[config.mk]
export PLATFORM = ihp-sg13g2
export DESIGN_NAME = event_pulse_queue
export DESIGN_NICKNAME = d
export VERILOG_FILES = /design/src/rtl/event_pulse_queue.sv
export SDC_FILE = /design/constraint.sdc
export NUM_CORES = 1
export LEC_CHECK = 0
export ABC_AREA = 0
export BUFFER_PORTS_ARGS = -buffer_cell sg13g2_buf_2
export CORE_AREA = 20 20 83 86
export CTS_CLUSTER_DIAMETER = 50
export DETAILED_ROUTE_END_ITERATION = 16
export DIE_AREA = 0 0 103 106
export PLACE_DENSITY = 0.48
export SLEW_MARGIN = 20
export SYNTH_ARGS = -nofsm -noshare
export SYNTH_HDL_FRONTEND = slang
export SYNTH_SLANG_ARGS = --single-unit
[constraint.sdc]
create_clock -name clk -period 0.87 [get_ports clk]
set_input_delay 0.087 -clock clk [delete_from_list [all_inputs] [get_ports clk]]
set_output_delay 0.087 -clock clk [all_outputs]
set_load 0.02 [all_outputs]
[src/rtl/event_pulse_queue.sv]
// event_pulse_queue: counts source events and issues them one at a time as
// single-cycle requests to a handshake pulse synchronizer, waiting for busy.
//
// Ports:
//   clk        - clock, all state changes on its rising edge
//   reset      - synchronous active-high reset
//   ev_in      - source event, one event per high cycle
//   sync_busy  - busy flag from the downstream pulse synchronizer
//   ovf_clr    - clears the overflow flag
//   err_clr    - clears the handshake error flag
//   sync_req   - registered one-cycle request pulse (high in SEND)
//   pending    - registered count of queued, not yet issued events
//   overflow   - sticky: an event was dropped on a full queue
//   hs_err     - sticky: sync_busy never rose after a request
module event_pulse_queue #(
    parameter int CNT_W  = 4,
    parameter int HS_TMO = 3
) (
    input  logic             clk,
    input  logic             reset,
    input  logic             ev_in,
    input  logic             sync_busy,
    input  logic             ovf_clr,
    input  logic             err_clr,
    output logic             sync_req,
    output logic [CNT_W-1:0] pending,
    output logic             overflow,
    output logic             hs_err
);

    localparam int TMO_W =
        (HS_TMO > 1) ? $clog2(HS_TMO) : 1;
    localparam logic [TMO_W-1:0] TMO_LAST =
        TMO_W'(HS_TMO - 1);
    localparam logic [CNT_W-1:0] CNT_MAX = '1;
    localparam logic [CNT_W-1:0] CNT_ONE = CNT_W'(1);
    localparam logic [TMO_W-1:0] TMO_ONE = TMO_W'(1);

    typedef enum logic [1:0] {
        IDLE,
        SEND,
        WAIT_HI,
        WAIT_LO
    } state_t;

    state_t           r_state;
    state_t           w_next;
    logic             r_req;
    logic [CNT_W-1:0] r_pending;
    logic [TMO_W-1:0] r_tmo;
    logic             r_ovf;
    logic             r_err;

    logic w_send;
    logic w_full;
    logic w_inc;
    logic w_dec;
    logic w_drop;
    logic w_tmo_hit;

    assign w_send = (r_state == SEND);
    assign w_full = (r_pending == CNT_MAX);

    // An event and a send in the same cycle cancel out.
    assign w_inc  = ev_in && !w_send && !w_full;
    assign w_dec  = w_send && !ev_in;
    assign w_drop = ev_in && !w_send && w_full;

    always_comb begin
        w_next    = r_state;
        w_tmo_hit = 1'b0;
        unique case (r_state)
            IDLE: begin
                if (r_pending != '0 && !sync_busy)
                    w_next = SEND;
            end
            SEND: begin
                w_next = WAIT_HI;
            end
            WAIT_HI: begin
                if (sync_busy) begin
                    w_next = WAIT_LO;
                end else if (r_tmo == TMO_LAST) begin
                    // Busy never came; give up and
                    // still wait for a clean low.
                    w_next    = WAIT_LO;
                    w_tmo_hit = 1'b1;
                end
            end
            WAIT_LO: begin
                if (!sync_busy)
                    w_next = IDLE;
            end
            default: begin
                w_next = IDLE;
            end
        endcase
    end

    always_ff @(posedge clk) begin
        if (reset) begin
            r_state   <= IDLE;
            r_req     <= 1'b0;
            r_pending <= '0;
            r_tmo     <= '0;
            r_ovf     <= 1'b0;
            r_err     <= 1'b0;
        end else begin
            r_state <= w_next;
            // Registered copy of "state is SEND".
            r_req   <= (w_next == SEND);

            if (w_inc)
                r_pending <= r_pending + CNT_ONE;
            else if (w_dec)
                r_pending <= r_pending - CNT_ONE;

            // Held at zero outside WAIT_HI, so it
            // starts from zero on every entry.
            if (r_state == WAIT_HI)
                r_tmo <= r_tmo + TMO_ONE;
            else
                r_tmo <= '0;

            if (w_drop)
                r_ovf <= 1'b1;
            else if (ovf_clr)
                r_ovf <= 1'b0;

            if (w_tmo_hit)
                r_err <= 1'b1;
            else if (err_clr)
                r_err <= 1'b0;
        end
    end

    assign sync_req = r_req;
    assign pending  = r_pending;
    assign overflow = r_ovf;
    assign hs_err   = r_err;

endmodule
==> results.sh, run 1 <==
export IMPL_status="finished, final reports clean"
export IMPL_power_w=0.00119
export IMPL_p_per_area_nw_per_um2=841
export IMPL_cp_required_ns=0.90
export IMPL_hold_violations=0
export IMPL_nNetsFinal=109
export IMPL_clock_sinks=11
export IMPL_drv_fanout=0
export IMPL_clock_skew_ns=0.00938
export IMPL_route_detailed_drc=0
export IMPL_cp_arrival_ns=0.85
export IMPL_cts_made_buffers=3
export IMPL_yosysWarnings=1
export IMPL_clk_latency_ns=0.17
export IMPL_synth_top_area_share_pct=47.5
export IMPL_yosysTopAreaCell="dfrbpq_1"
export IMPL_clock_root_buffer="buf_2"
export IMPL_n_antenna_cell=0
export IMPL_rows=16
export IMPL_grt_overflow=0
export IMPL_hold_ws_ns=0.101
export IMPL_drt_iter0_drc=15
export IMPL_worstPathCellList="nand2b_2 > nor2_2 > o21ai_1 > a221oi_1"
export IMPL_post_dp_cell_area_um2=1340
export IMPL_drv_cap=0
export IMPL_peakVddDrop_mv=4.76
export IMPL_cp_end_kind="flop"
export IMPL_setup_violations=0
export IMPL_worst_path_max_delay_cell="dfrbpq_2"
export IMPL_synthTopCellsByArea="dfrbpq_1 (48%), a21oi_1 (6.4%), o21ai_1 (4.0%)"
export IMPL_cellLeakagePower_nw=150
export IMPL_io_pins=13
export IMPL_coreArea_um2=3770
export IMPL_grt_usage_pct=2.73
export IMPL_final_common_cell="buf_2"
export IMPL_clkSlewWorstSetupHoldPaths_ns=0.07
export IMPL_tapCellCount=0
export IMPL_htreeDepth=1
export IMPL_grt_pass1_vias=588
export IMPL_synth_seq_area_share_pct=47.5
export IMPL_gp_congestion=0.487
export IMPL_grt_pass1_wl_mm=3.20
export IMPL_cp_max_fo=6
export IMPL_antenna_left=0
export IMPL_max_freq_mhz=1210
export IMPL_avgViaCountPerCell=5.35
export IMPL_syn_to_final_growth_pct=24.3
export IMPL_synth_flop_cell="dfrbpq_1"
export IMPL_max_stage_delay_ns=0.21
export IMPL_report_final_slew_viol_count=0
export IMPL_min_path_type="input pin to flop"
export IMPL_cts_tree="built"
export IMPL_syn_area_per_cell_um2=16.4
export IMPL_syn_area_um2=1130
export IMPL_rsz0062_at_grt="false"
export IMPL_fill_cells=257
export IMPL_wl_mm=2.00
export IMPL_syn_inst=69
export IMPL_die_h_um=106
export IMPL_yosysUniqueCellTypes=28
export IMPL_critPathLaunchType="flop"
export IMPL_grt_max_degree=9
export IMPL_portBuffers=12
export IMPL_placed_cells=96
export IMPL_tightest_slew_ns=0.151
export IMPL_critical_path_class="flop to flop"
export IMPL_antenna_found_initial=0
export IMPL_drive_gt1_share_pct=30.4
export IMPL_cts_buffer_depth=2
export IMPL_routedWlPerCell_um=19.6
export IMPL_synth_seq_cells=11
export IMPL_dr_pass1_iters=4
export IMPL_fin_crit_ns=0.825
export IMPL_ctsHoldBuffers=0
export IMPL_start_util_pct=30.0
export IMPL_die_w_um=103
export IMPL_die_area_um2=10900
export IMPL_fin_area_um2=1410
export IMPL_fin_cells=102
export IMPL_dp_hpwl_mm=1.58
export IMPL_layout_common_cells="buf_2 (17), tiehi (11), inv_1 (8), a21oi_1 (8)"
export IMPL_tns_ns=0
export IMPL_vias=546
export IMPL_max_slew_margin_rel_pct=94.0
export IMPL_period_share_pct=94.8
[critical path, delay by kind of cell, from the launching register on]
kind	cells	cell delay [ns]
compound gates	2	0.19
flops	1	0.21
simple gates	2	0.28
[layout make-up]
cell class	count	area (um^2)	share of cell area (%)
Timing Repair Buffer	20	171	12.1
Sequential cell	11	548	38.9
Inverter	7	38.1	2.70
Clock buffer	3	27.2	1.93
Multi-Input combinational cell	49	541	38.4
Clock inverter	1	5.44	0.386
Tie cell	11	79.8	5.66
[cell families after synthesis]
group,after synthesis,synth area share [%]
flops,11,47.5
simple gates,31,30.1
xor+xnor,1,1.28
compound gates,17,15.0
buf+inv,8,5.44
other cells,1,0.640
[cell usage after synthesis, drive strengths merged (2+ instances only)]
cell type / count
dfrbpq: 11
a21oi: 9
inv: 7
nor2: 5
o21ai: 5
nor4: 4
nand2b: 3
nand3: 3
nand4: 3
nor2b: 3
and2: 2
nand3b: 2
nor3: 2
or3: 2
[per-stage QoR]
stage	setup slack [ns]	util (%)
2_1_floorplan	0.0328	-
3_3_place_gp	0.0559	35.4
3_5_place_dp	0.0295	35.4
4_1_cts	0.0341	36.3
5_1_grt	0.000477	37.4
6_report	0.0452	37.4
[state kept, by name, summed over array words and instances, names as in the netlist]
signal,flops
r_tmo,2
sync_req,1
r_state,2
hs_err,1
pending,4
overflow,1
[path summary, 6_finish.rpt]
check        startpoint         end  slack, ns  cells after the start
max reg2reg  r_state[1]  pending[2]       0.05                      4
max          r_state[1]  pending[2]       0.05                      4
min               reset  r_state[0]       0.10                      2
min reg2reg    r_tmo[0]    r_tmo[0]       0.29                      1
[per-layer routing]
layer / vias to the layer above / wire length [um] / GRT usage, %
Metal2: 238 / 1070 / 6.30
Metal3: 0 / 931 / 4.81
Metal4: 0 / 0 / 0
Metal1: 308 / - / -
Metal5: - / 0 / 0
[where the power goes]
group | switching [W] | internal [W]
Sequential | 0.0000330 | 0.000745
Clock | 0.000106 | 0.0000725
Combinational | 0.000123 | 0.000107
[what timing repair did]
item,4_1_cts,5_1_grt
resized for setup,1,6
setup buffers,0,2
pin swaps,0,1
setup endpoints to repair,1,4
Note: power is estimated with default switching activity, not from simulation.
==> run 2: changes to the inputs <==
Settings changed: GPL_TIMING_DRIVEN set to 0.
==> run 2 against run 1 <==
Net effect:
- routed wire length up 5.5%
- clock skew down 0.0083 ns
- utilization up 1.6 points
- hold slack worse by 0.0051 ns
- flip-flop and latch count unchanged
- fmax up 0.48%
- setup slack better by 0.0039 ns
- design area up 4.4%
- critical path depth up 1
- register-to-register slack about the same
- sequential share of layout area down 1.8 points
==> results.sh, run 2 (synthesis results as in run 1) <==
export IMPL_status="finished, final reports clean"
export IMPL_ctsHoldBuffers=0
export IMPL_period_share_pct=94.3
export IMPL_clock_root_buffer="buf_2"
export IMPL_dp_hpwl_mm=1.59
export IMPL_grt_overflow=0
export IMPL_peakVddDrop_mv=4.29
export IMPL_cellLeakagePower_nw=149
export IMPL_drv_fanout=0
export IMPL_tightest_slew_ns=0.146
export IMPL_io_pins=13
export IMPL_grt_max_degree=9
export IMPL_avgViaCountPerCell=5.54
export IMPL_final_common_cell="buf_2"
export IMPL_cts_tree="built"
export IMPL_hold_violations=0
export IMPL_report_final_slew_viol_count=0
export IMPL_rr_worst_depth=5
export IMPL_drive_gt1_share_pct=29.0
export IMPL_clk_latency_ns=0.17
export IMPL_antenna_found_initial=0
export IMPL_rows=16
export IMPL_route_detailed_drc=0
export IMPL_wl_mm=2.11
export IMPL_clock_skew_ns=0.00106
export IMPL_fill_cells=248
export IMPL_tapCellCount=0
export IMPL_dr_wl_metal3_um=942
export IMPL_p_per_area_nw_per_um2=837
export IMPL_start_util_pct=30.0
export IMPL_fin_crit_ns=0.821
export IMPL_layout_common_cells="buf_2 (15), tiehi (11), buf_1 (10)"
export IMPL_cp_end_kind="flop"
export IMPL_syn_to_final_growth_pct=29.8
export IMPL_critical_path_class="flop to flop"
export IMPL_antenna_left=0
export IMPL_die_h_um=106
export IMPL_rsz0062_at_grt="true"
export IMPL_hold_depth=2
export IMPL_gp_congestion=0.486
export IMPL_cp_arrival_ns=0.87
export IMPL_clock_sinks=11
export IMPL_grt_usage_pct=2.81
export IMPL_die_area_um2=10900
export IMPL_drt_iter0_drc=37
export IMPL_cp_max_fo=8
export IMPL_die_w_um=103
export IMPL_drt_metal2_wl_mm=1.14
export IMPL_setup_violations=0
export IMPL_coreArea_um2=3770
export IMPL_metal4WireLength_um=22
export IMPL_n_antenna_cell=0
export IMPL_vias=593
export IMPL_grt_pass1_wl_mm=3.34
export IMPL_cts_made_buffers=3
export IMPL_htreeDepth=1
export IMPL_cts_buffer_depth=2
export IMPL_tns_ns=0
export IMPL_power_w=0.00123
export IMPL_drv_cap=0
export IMPL_clkSlewWorstSetupHoldPaths_ns=0.07
export IMPL_grt_pass1_vias=576
export IMPL_max_freq_mhz=1220
export IMPL_portBuffers=12
export IMPL_min_path_type="input pin to flop"
export IMPL_routedWlPerCell_um=19.7
export IMPL_nNetsFinal=114
export IMPL_dr_pass1_iters=4
export IMPL_critPathLaunchType="flop"
export IMPL_hold_ws_ns=0.0961
export IMPL_largest_reg_flops=4
export IMPL_max_slew_margin_rel_pct=94.2
export IMPL_cp_required_ns=0.92
==> run 2: cell types whose count changed in the layout (fill, tap and decap cells not counted), sizes merged <==
cell,previous run,this run
buf,23,28
==> run 2: path summary, 6_finish.rpt <==
kind / start / end / slack (ns)
setup / recovery: pending[2] / r_state[0] / 0.05
hold / removal: reset / pending[1] / 0.1
setup reg to reg: pending[2] / r_state[0] / 0.05
hold reg to reg: r_tmo[0] / r_tmo[0] / 0.29
==> run 2: critical path, stage by stage (launching register included) <==
cell and delay, ns:
dfrbpq_1 0.20, buf_4 0.12, nor4_2 0.04, or2_1 0.12
or3_2 0.16, a21oi_1 0.07
==> run 2: what timing repair did <==
action | 4_1_cts | 5_1_grt
setup buffers | 1 | 9
endpoints found under the setup margin | 7 | 6
pin swaps | 4 | 9
resized for setup | 10 | 4
==> run 2: where the power goes <==
| group | internal (W) | switching (W) |
|---|---|---|
| logic | 0.000140 | 0.000136 |
| registers | 0.000743 | 0.0000270 |
| clock network | 0.0000726 | 0.000113 |
| total | 0.000956 | 0.000276 |
==> run 2: metal layers <==
layer | vias to the layer above | GRT usage (%) | share of wire, %
Metal5 | - | 0 | 0
Metal4 | 0 | 0 | 1.0
Metal3 | 6 | 4.38 | 45
Metal1 | 319 | - | -
Metal2 | 268 | 7.31 | 54
==> run 2: layout make-up <==
| type | instances | area [um^2] | area share (%) |
|---|---|---|---|
| Clock buffer | 3 | 27.2 | 1.85 |
| Clock inverter | 1 | 5.44 | 0.370 |
| Inverter | 7 | 38.1 | 2.59 |
| Multi-Input combinational cell | 49 | 532 | 36.1 |
| Sequential cell | 11 | 546 | 37.1 |
| Tie cell | 11 | 79.8 | 5.43 |
| Timing Repair Buffer | 25 | 243 | 16.5 |
==> run 2: through the flow <==
step | setup slack (ns) | std cells | util (%) | area, um^2
floorplan | 0.0328 | 79 | - | 1210
global placement | -0.0209 | 91 | 34.9 | 1320
detailed placement | -0.131 | 94 | 35.4 | 1340
CTS | 0.000931 | 99 | 37.4 | 1410
global route | -0.00864 | 107 | 39.0 | 1470
finish | 0.0492 | 107 | 39.0 | 1470
==> run 3: changes to the inputs <==
Settings changed: MAX_ROUTING_LAYER set to Metal4.
==> run 3 against run 2 <==
Net effect:
- global-route usage increased by 1.1 points
- design area unchanged
- non-clock buffer count unchanged
- clock power about the same
- routed wire length about the same
- combinational power about the same
- clock skew increased by 0.00073 ns
- die area unchanged
- utilization unchanged
- setup slack got worse by 0.0018 ns
- largest cell class unchanged
- via count increased by 0.17%
==> results.sh, run 3 (synthesis results as in run 1) <==
export IMPL_max_freq_mhz=1220
export IMPL_cp_max_fo=8
export IMPL_cts_tree="built"
export IMPL_critical_path_class="flop to flop"
export IMPL_start_util_pct=30.0
export IMPL_syn_to_final_growth_pct=29.8
export IMPL_drt_iter0_drc=35
export IMPL_route_detailed_drc=0
export IMPL_layout_common_cells="buf_2 (15), tiehi (11), buf_1 (10)"
export IMPL_cellLeakagePower_nw=149
export IMPL_clock_skew_ns=0.00180
export IMPL_grt_pass1_vias=581
export IMPL_largest_reg_flops=4
export IMPL_antenna_left=0
export IMPL_dr_pass1_iters=4
export IMPL_drive_gt1_share_pct=29.0
export IMPL_cp_end_kind="flop"
export IMPL_fin_util_pct=39.0
export IMPL_crit_family="simple AND/OR/NAND/NOR gates"
export IMPL_tightest_slew_ns=0.148
export IMPL_hold_violations=0
export IMPL_report_final_slew_viol_count=0
export IMPL_period_share_pct=94.6
export IMPL_clock_root_buffer="buf_2"
export IMPL_critPathLaunchType="flop"
export IMPL_wl_mm=2.11
export IMPL_cp_required_ns=0.92
export IMPL_htreeDepth=1
export IMPL_die_h_um=106
export IMPL_cts_buffer_depth=2
export IMPL_max_slew_margin_rel_pct=94.1
export IMPL_portBuffers=12
export IMPL_routedWlPerCell_um=19.7
export IMPL_nNetsFinal=114
export IMPL_final_common_cell="buf_2"
export IMPL_die_area_um2=10900
export IMPL_grt_max_degree=9
export IMPL_clock_sinks=11
export IMPL_status="finished, final reports clean"
export IMPL_io_pins=13
export IMPL_grt_overflow=0
export IMPL_coreArea_um2=3770
export IMPL_worstPathCellList="buf_4 > nor4_2 > or2_1 > or3_2 > a21oi_1"
export IMPL_p_per_area_nw_per_um2=837
export IMPL_cp_num_buf_inv=1
export IMPL_n_antenna_cell=0
export IMPL_cts_made_buffers=3
export IMPL_setup_violations=0
export IMPL_drv_fanout=0
export IMPL_rows=16
export IMPL_fill_cells=248
export IMPL_grt_usage_pct=3.94
export IMPL_rsz0062_at_grt="true"
export IMPL_drv_cap=0
export IMPL_dp_hpwl_mm=1.59
export IMPL_min_path_type="input pin to flop"
export IMPL_gp_congestion=0.598
export IMPL_max_stage_delay_ns=0.20
export IMPL_vias=594
export IMPL_die_w_um=103
export IMPL_worst_path_max_delay_cell="dfrbpq_1"
export IMPL_cp_arrival_ns=0.87
export IMPL_antenna_found_initial=0
export IMPL_tapCellCount=0
export IMPL_fin_cells=107
export IMPL_fin_crit_ns=0.823
export IMPL_avgViaCountPerCell=5.55
export IMPL_placed_cells=94
export IMPL_peakVddDrop_mv=4.29
export IMPL_clk_latency_ns=0.17
export IMPL_clkSlewWorstSetupHoldPaths_ns=0.07
export IMPL_grt_pass1_wl_mm=3.34
-- run 3: cell counts in the layout (fill, tap and decap cells not counted) --
Identical to the previous run, type by type.
-- run 3: final timing paths --
path	start	endpoint	slack [ns]	cells past startpoint
max reg2reg	pending[2]	r_state[0]	0.05	5
min reg2reg	r_tmo[0]	r_tmo[0]	0.29	1
min	reset	pending[1]	0.09	2
max	pending[2]	r_state[0]	0.05	5
-- run 3: what timing repair did --
item,CTS,global route
hold buffers,0,0
setup buffers,1,9
gates resized for setup,10,4
setup endpoints to repair,7,6
pin swaps,4,9
-- run 3: report_power, final --
group	switching (W)	internal, W	total [W]
clock network	0.000113	0.0000726	0.000186
registers	0.0000273	0.000743	0.000770
logic	0.000136	0.000140	0.000276
-- run 3: cell type report --
class / count / area, um^2 / area share (%)
clock buffer: 3 / 27.2 / 1.85
clock inverter: 1 / 5.44 / 0.370
inverter: 7 / 38.1 / 2.59
multi-input combinational: 49 / 532 / 36.1
sequential: 11 / 546 / 37.1
tie: 11 / 79.8 / 5.43
timing repair buffer: 25 / 243 / 16.5
-- run 3: metal layers --
metal | share of wire (%) | track usage (%) | routed length, um
Metal4 | 0.76 | 0 | 16
Metal3 | 45 | 4.41 | 942
Metal2 | 54 | 7.22 | 1150
Metal5 | 0 | - | 0
-- run 3: per-stage QoR --
stage / setup slack [ns] / hold WS, ns / TNS, ns / area [um^2] / total power, W
floorplan: 0.0328 / 0.140 / 0 / 1210 / 0.000935
global placement: -0.0209 / 0.268 / -0.0232 / 1320 / 0.00100
detailed placement: -0.131 / 0.275 / -0.643 / 1340 / 0.00101
CTS: 0.000931 / 0.0910 / 0 / 1410 / 0.00122
global route: -0.00864 / 0.0902 / -0.0164 / 1470 / 0.00129
finish: 0.0474 / 0.0942 / 0 / 1470 / 0.00123
